==> config.mk <==
export PLATFORM = asap7
export DESIGN_NAME = lsu_bus_if
export DESIGN_NICKNAME = d
export VERILOG_FILES = /design/src/rtl/lsu_bus_if.sv
export SDC_FILE = /design/constraint.sdc
export NUM_CORES = 1
export LEC_CHECK = 0
export BUFFER_PORTS_ARGS = -buffer_cell BUFx2_ASAP7_75t_R
export CORE_UTILIZATION = 50
export CORNER = WC
export CTS_BUF_LIST = BUFx4_ASAP7_75t_R
export CTS_CLUSTER_DIAMETER = 8
export DETAILED_ROUTE_END_ITERATION = 10
export GPL_ROUTABILITY_DRIVEN = 0
export GPL_TIMING_DRIVEN = 0
export PLACE_DENSITY = 0.76
export SYNTH_ARGS = -nofsm -noshare
export SYNTH_HDL_FRONTEND = slang
export SYNTH_SLANG_ARGS = --single-unit
==> constraint.sdc <==
# times in ps, capacitances in fF
create_clock -name clk -period 795 [get_ports clk]
set_input_delay 159 -clock clk [delete_from_list [all_inputs] [get_ports clk]]
set_output_delay 159 -clock clk [all_outputs]
set_load 5 [all_outputs]
==> src/rtl/lsu_bus_if.sv <==
// Multi-cycle load/store unit: valid/ready request plus read-response handshake to data memory,
// core stall, byte strobes, lane replication, load extension, misalignment and timeout handling.
module lsu_bus_if #(
  parameter int unsigned TIMEOUT = 255,
  parameter int unsigned CNT_W   = 16
) (
  input  logic        clk,
  input  logic        reset,
  input  logic        mem_read,
  input  logic        mem_write,
  input  logic [1:0]  store_sz,
  input  logic [2:0]  load_sel,
  input  logic [31:0] addr,
  input  logic [31:0] wdata,
  output logic        stall,
  output logic [31:0] rdata_ext,
  output logic        misaligned,
  output logic        bus_err,
  output logic        bus_req,
  output logic        bus_we,
  output logic [31:0] bus_addr,
  output logic [3:0]  bus_wstrb,
  output logic [31:0] bus_wdata,
  input  logic        bus_gnt,
  input  logic        bus_rvalid,
  input  logic [31:0] bus_rdata
);

  typedef enum logic [1:0] {StIdle, StReq, StWait, StDone} state_e;

  state_e            state_q, state_d;
  logic [CNT_W-1:0]  cnt_q, cnt_d;
  logic [31:0]       addr_q, wdata_q, rdata_q, rdata_d;
  logic [1:0]        size_q;
  logic [2:0]        sel_q;
  logic              we_q, err_q, err_d;

  // Access size encoding: 0 byte, 1 half, 2 word.
  logic [1:0] ld_size, st_size, acc_size;
  logic       access, aligned, go, timeout_hit;

  always_comb begin
    unique case (load_sel)
      3'b000, 3'b011: ld_size = 2'd0;
      3'b001, 3'b100: ld_size = 2'd1;
      default:        ld_size = 2'd2;
    endcase
    unique case (store_sz)
      2'b00:   st_size = 2'd0;
      2'b01:   st_size = 2'd1;
      default: st_size = 2'd2;
    endcase
    acc_size = mem_write ? st_size : ld_size;
    access   = mem_read | mem_write;
    unique case (acc_size)
      2'd1:    aligned = ~addr[0];
      2'd2:    aligned = (addr[1:0] == 2'b00);
      default: aligned = 1'b1;
    endcase
    go          = (state_q == StIdle) && access && aligned;
    timeout_hit = (cnt_q == CNT_W'(TIMEOUT - 1));
  end

  always_ff @(posedge clk or posedge reset) begin
    if (reset) begin
      state_q <= StIdle;
      cnt_q   <= '0;
      rdata_q <= '0;
      err_q   <= 1'b0;
    end else begin
      state_q <= state_d;
      cnt_q   <= cnt_d;
      rdata_q <= rdata_d;
      err_q   <= err_d;
    end
  end

  always_ff @(posedge clk or posedge reset) begin
    if (reset) begin
      addr_q  <= '0;
      wdata_q <= '0;
      size_q  <= '0;
      sel_q   <= '0;
      we_q    <= 1'b0;
    end else if (go) begin
      addr_q  <= addr;
      wdata_q <= wdata;
      size_q  <= acc_size;
      sel_q   <= load_sel;
      we_q    <= mem_write;
    end
  end

  always_comb begin
    state_d = state_q;
    cnt_d   = cnt_q;
    rdata_d = rdata_q;
    err_d   = err_q;
    unique case (state_q)
      StIdle: begin
        if (go) begin
          state_d = StReq;
          cnt_d   = '0;
          rdata_d = '0;
          err_d   = 1'b0;
        end
      end
      StReq: begin
        cnt_d = cnt_q + CNT_W'(1);
        if (bus_gnt) begin
          if (we_q) begin
            state_d = StDone;
          end else if (bus_rvalid) begin
            rdata_d = bus_rdata;
            state_d = StDone;
          end else begin
            state_d = StWait;
          end
        end else if (timeout_hit) begin
          state_d = StDone;
          err_d   = 1'b1;
        end
      end
      StWait: begin
        cnt_d = cnt_q + CNT_W'(1);
        if (bus_rvalid) begin
          rdata_d = bus_rdata;
          state_d = StDone;
        end else if (timeout_hit) begin
          state_d = StDone;
          err_d   = 1'b1;
        end
      end
      default: state_d = StIdle;
    endcase
  end

  logic [7:0]  ld_byte;
  logic [15:0] ld_half;
  logic [31:0] ld_ext;

  always_comb begin
    unique case (addr_q[1:0])
      2'd0:    ld_byte = rdata_q[7:0];
      2'd1:    ld_byte = rdata_q[15:8];
      2'd2:    ld_byte = rdata_q[23:16];
      default: ld_byte = rdata_q[31:24];
    endcase
    ld_half = addr_q[1] ? rdata_q[31:16] : rdata_q[15:0];
    unique case (sel_q)
      3'b000:  ld_ext = {{24{ld_byte[7]}}, ld_byte};
      3'b001:  ld_ext = {{16{ld_half[15]}}, ld_half};
      3'b011:  ld_ext = {24'b0, ld_byte};
      3'b100:  ld_ext = {16'b0, ld_half};
      default: ld_ext = rdata_q;
    endcase
  end

  always_comb begin
    stall      = 1'b0;
    misaligned = 1'b0;
    bus_err    = 1'b0;
    bus_req    = 1'b0;
    bus_we     = 1'b0;
    bus_addr   = '0;
    bus_wstrb  = '0;
    bus_wdata  = '0;
    rdata_ext  = '0;
    unique case (state_q)
      StIdle: begin
        stall      = go;
        misaligned = access && !aligned;
      end
      StReq: begin
        stall    = 1'b1;
        bus_req  = 1'b1;
        bus_we   = we_q;
        bus_addr = {addr_q[31:2], 2'b00};
        unique case (size_q)
          2'd0: begin
            bus_wdata = {4{wdata_q[7:0]}};
            bus_wstrb = we_q ? (4'b0001 << addr_q[1:0]) : 4'b0000;
          end
          2'd1: begin
            bus_wdata = {2{wdata_q[15:0]}};
            bus_wstrb = we_q ? (addr_q[1] ? 4'b1100 : 4'b0011) : 4'b0000;
          end
          default: begin
            bus_wdata = wdata_q;
            bus_wstrb = we_q ? 4'b1111 : 4'b0000;
          end
        endcase
      end
      StWait: stall = 1'b1;
      default: begin
        bus_err   = err_q;
        rdata_ext = (we_q || err_q) ? 32'b0 : ld_ext;
      end
    endcase
  end

endmodule

==> metrics.md <==
| Metric | Value |
|---|---|
| Via density per instance | 6.947 |
| Launch point of the worst path | addr_q[1] |
| Number of H-tree levels | 4 |
| Most common cell on crit path | BUFx2_ASAP7_75t_R |
| Maximum clock insertion buffer count | 2 |
| Clock tree skew after final layout | 7.556 ps |
| Sequential fraction of the synthesis area | 42.42% |
| Instance count of the mapped netlist | 788 |
| Proportion of total power due to net switching | 46.26% |
| Cell family with the largest share of critical-path delay | buffers and inverters |
| Critical path data arrival time | 591 ps |
| Number of library cell types mapped by synthesis | 36 |
| Port-buffer cells | 209 |
| Fraction of layout instances using a drive strength above 1 | 44.43% |
| M3 wire len | 1239 um |
| RSZ-0062 raised after global routing | false |
| Cell leakage power | 1441 nW |
| Routed length per placed instance | 2.118 um |
| Biggest cell delay along the critical path | 107 ps |
| Kind of end point of the critical path | output port |
| Overflow left after global routing | 0 |
| Number of CTS-inserted buffers | 17 |
| Final standard cell utilization of the core | 64.73% |
| Switching power of the nets | 0.4253 mW |
| Uppermost routed layer | M5 |
| Total power after layout | 0.9194 mW |
| Power per cell area | 6656 nW/um2 |
| Fin Setup TNS | 0 ps |
| Number of warnings printed during yosys synthesis | 1 |
| Non-filler instance count after layout | 1267 |
| Post-Syn Area | 108.1 um2 |
| Global router's overall resource usage | 11.59% |
| Critical Setup Path Class | flip-flop to output port |
| Number of synthesized register bits | 121 |
| Filler cell count in the final layout | 1205 |
| Top flip-flop cell by instance count after synthesis | DFFASRHQNx1_ASAP7_75t_R |
| Overall die height | 16.71 um |
| Clock root buffer | BUFx4_ASAP7_75t_R |
| Number of placed I/O pins | 212 |
| Final ANT Viol Nets | 0 |
| Area occupied by multi-input gates | 53.10 um2 |
| Seq pwr share | 27.8% |
| Clock net sink count | 121 |
| Number of max-slew violations in the final report | 0 |
| Most common cell after layout, fill and taps aside | BUFx2_ASAP7_75t_R |
| Clock edge transition at the registers on the reported setup and hold paths | 40 ps |
| Number of optimization iterations in the first detailed-route pass | 3 |
| Number of remaining DRC errors | 0 |
| Slew HR | 54.97% |
| Worst slack, placed | 82.98 ps |
| Fraction of power consumed by the clock network | 11.6% |
| First-pass GRT wire length | 4160 um |
| Final Cycle Share | 94.28% |
| M2 Routed Length | 931 um |
| Die area | 279.1 um2 |
| Antenna diodes | 0 |
| Internal Power | 0.4926 mW |
| Area after DPL | 132.8 um2 |
| Critical path fanouts, max | 10 |
| Cells along the critical path | BUFx2 -> OA211x2 -> AOI21x1 -> AOI211x1 -> BUFx6f -> BUFx2 -> AO21x1 -> AND2x2 -> BUFx2 |
| Hold Path Class | input port to async pin |
| Clock tree from TritonCTS | done |
| PnR worst setup slack | 45.46 ps |
| Total buffers and inverters traversed by the critical path | 4 |
| Final net count | 1253 |
| Highest achievable clock rate | 1.334 GHz |
| Area added between synthesis and finish | 27.72% |
| Max stage delay cell, worst path | DFFASRHQNx1_ASAP7_75t_R |
| Drt initial violations | 217 |
| Slew at the pin closest to its max-slew limit | 144.1 ps |
| Post-detail-place hpwl | 2082 um |
| Worst-Skew Late Latency | 112 ps |
| Overall die width | 16.71 um |
| Number of global-route vias before repair | 8074 |
| M4 Routed Length | 386 um |
| Hold_buf cts | 0 |
| Reg-to-reg critical path startpoint | cnt_q[3] |
| Worst ir drop on vdd | 2.187 mV |
| Core box area | 213.4 um2 |
| Max-cap violations | 0 |
| Final hold viol count | 0 |
| Hold slack | 69.74 ps |
| Combinational power share | 60.5% |
| Site row count | 54 |
| Design Area, Final | 138.1 um2 |
| Final period demand of the worst path | 749.5 ps |
| Number of setup violations in the final report | 0 |
| Result of the run | complete, no violations |
| Mapped Avg Cell Area | 0.1372 um2 |
| Commonest non-fill, non-tap cells in the layout | BUFx2_ASAP7_75t_R, DFFASRHQNx1_ASAP7_75t_R, TIEHIx1_ASAP7_75t_R |
| Pin count of the biggest net entering global routing | 39 |
| Starting density of the core | 50.68% |
| Crit start category | flip-flop |
| Critical path data required time | 636 ps |
| Storage cell area | 45.87 um2 |
| Vias after detailed routing | 8802 |
| Number of cells in the design after placement | 1229 |
| Async set or reset register ratio after synthesis | 100.0% |
| Routed WL | 2684 um |
[metal layers]
layer,track usage [%],up-vias
M1,-,3262
M2,26.39,4742
M3,21.57,667
M4,5.361,131
M5,4.064,0
M6,0,0
M7,0,-
[flip-flops by register name, indices dropped and copies added, names as in the netlist]
| signal | flops |
|---|---|
| addr_q | 32 |
| rdata_q | 32 |
| wdata_q | 32 |
| cnt_q | 16 |
| sel_q | 3 |
| size_q | 2 |
| state_q | 2 |
| err_q | 1 |
| we_q | 1 |
[path summary, 6_finish.rpt]
kind                                 end  slack, ps  cells after the start
hold / removal                addr_q[18]         70                      2
min in group clk               addr_q[5]         73                      2
setup reg to reg               cnt_q[15]        265                      6
setup / recovery           rdata_ext[29]         45                      9
hold reg to reg                cnt_q[14]         97                      1
max in group asynchronous     rdata_q[9]        605                      3
[worst register-to-register path: cells and delay by family (launching register included)]
family	cells	stage delay [ps]
xor gates and xnor gates	1	54
DFF	1	124
and+or+nand+nor	5	323
[cells in the mapped netlist, drive strengths merged, types with 2 or more instances]
cell type    n  share of area [%]
OR3         16                1.3
NAND3        2               0.42
NOR2        33                2.7
AND3        17                1.4
DFFASRHQN  121                 42
XOR2         8                1.2
AOI221      16                3.0
NAND2      100                8.1
AOI21        6               0.65
INV         66                2.7
AO22         7               0.85
OAI21       16                1.7
OA21        78                7.4
AND2        37                3.0
AO21        67                5.4
BUF         80                5.7
OR2         28                2.3
OAI22        2               0.27
AND4        35                3.3
OR5          3               0.32
OR4          4               0.39
OA211       29                3.1
AOI211       9                1.5
[final cells by class]
| cell class | count | area share, % |
|---|---|---|
| plain buffers | 80 | 4.497 |
| clock buffers | 17 | 1.256 |
| clock inverters | 15 | 2.238 |
| inverters | 66 | 2.122 |
| multi-input cells | 519 | 38.45 |
| flip-flops and latches | 121 | 33.21 |
| well taps | 108 | 2.280 |
| tie cells | 123 | 3.895 |
| repair buffers | 218 | 12.06 |
[cell families (layout without fill, tap and decap cells)]
group | after synthesis | after routing | synth area share (%)
simple gates | 277 | 277 | 23.43
xor+xnor | 9 | 9 | 1.335
flops | 121 | 121 | 42.42
other cells | 2 | 123 | 0.08090
compound gates | 233 | 233 | 24.34
buf+inv | 146 | 396 | 8.400
[power groups by stage]
stage	Sequential, mW	Clock (mW)	Combinational, mW
4_1_cts	0.256	0.107	0.552
3_3_place_gp	0.260	0	0.546
2_1_floorplan	0.252	0	0.448
6_report	0.256	0.107	0.557
3_5_place_dp	0.259	0	0.551
5_1_grt	0.259	0.113	0.580
[what timing repair did]
| item | 4_1_cts | 5_1_grt |
|---|---|---|
| setup buffers | 0 | 5 |
| cloned | 0 | 1 |
| resized for setup | 0 | 1 |
| setup endpoints to repair | 10 | 10 |
| hold endpoints to repair | 0 | 0 |
| pin swaps | 1 | 0 |
Power figures use the tool's default switching activity.
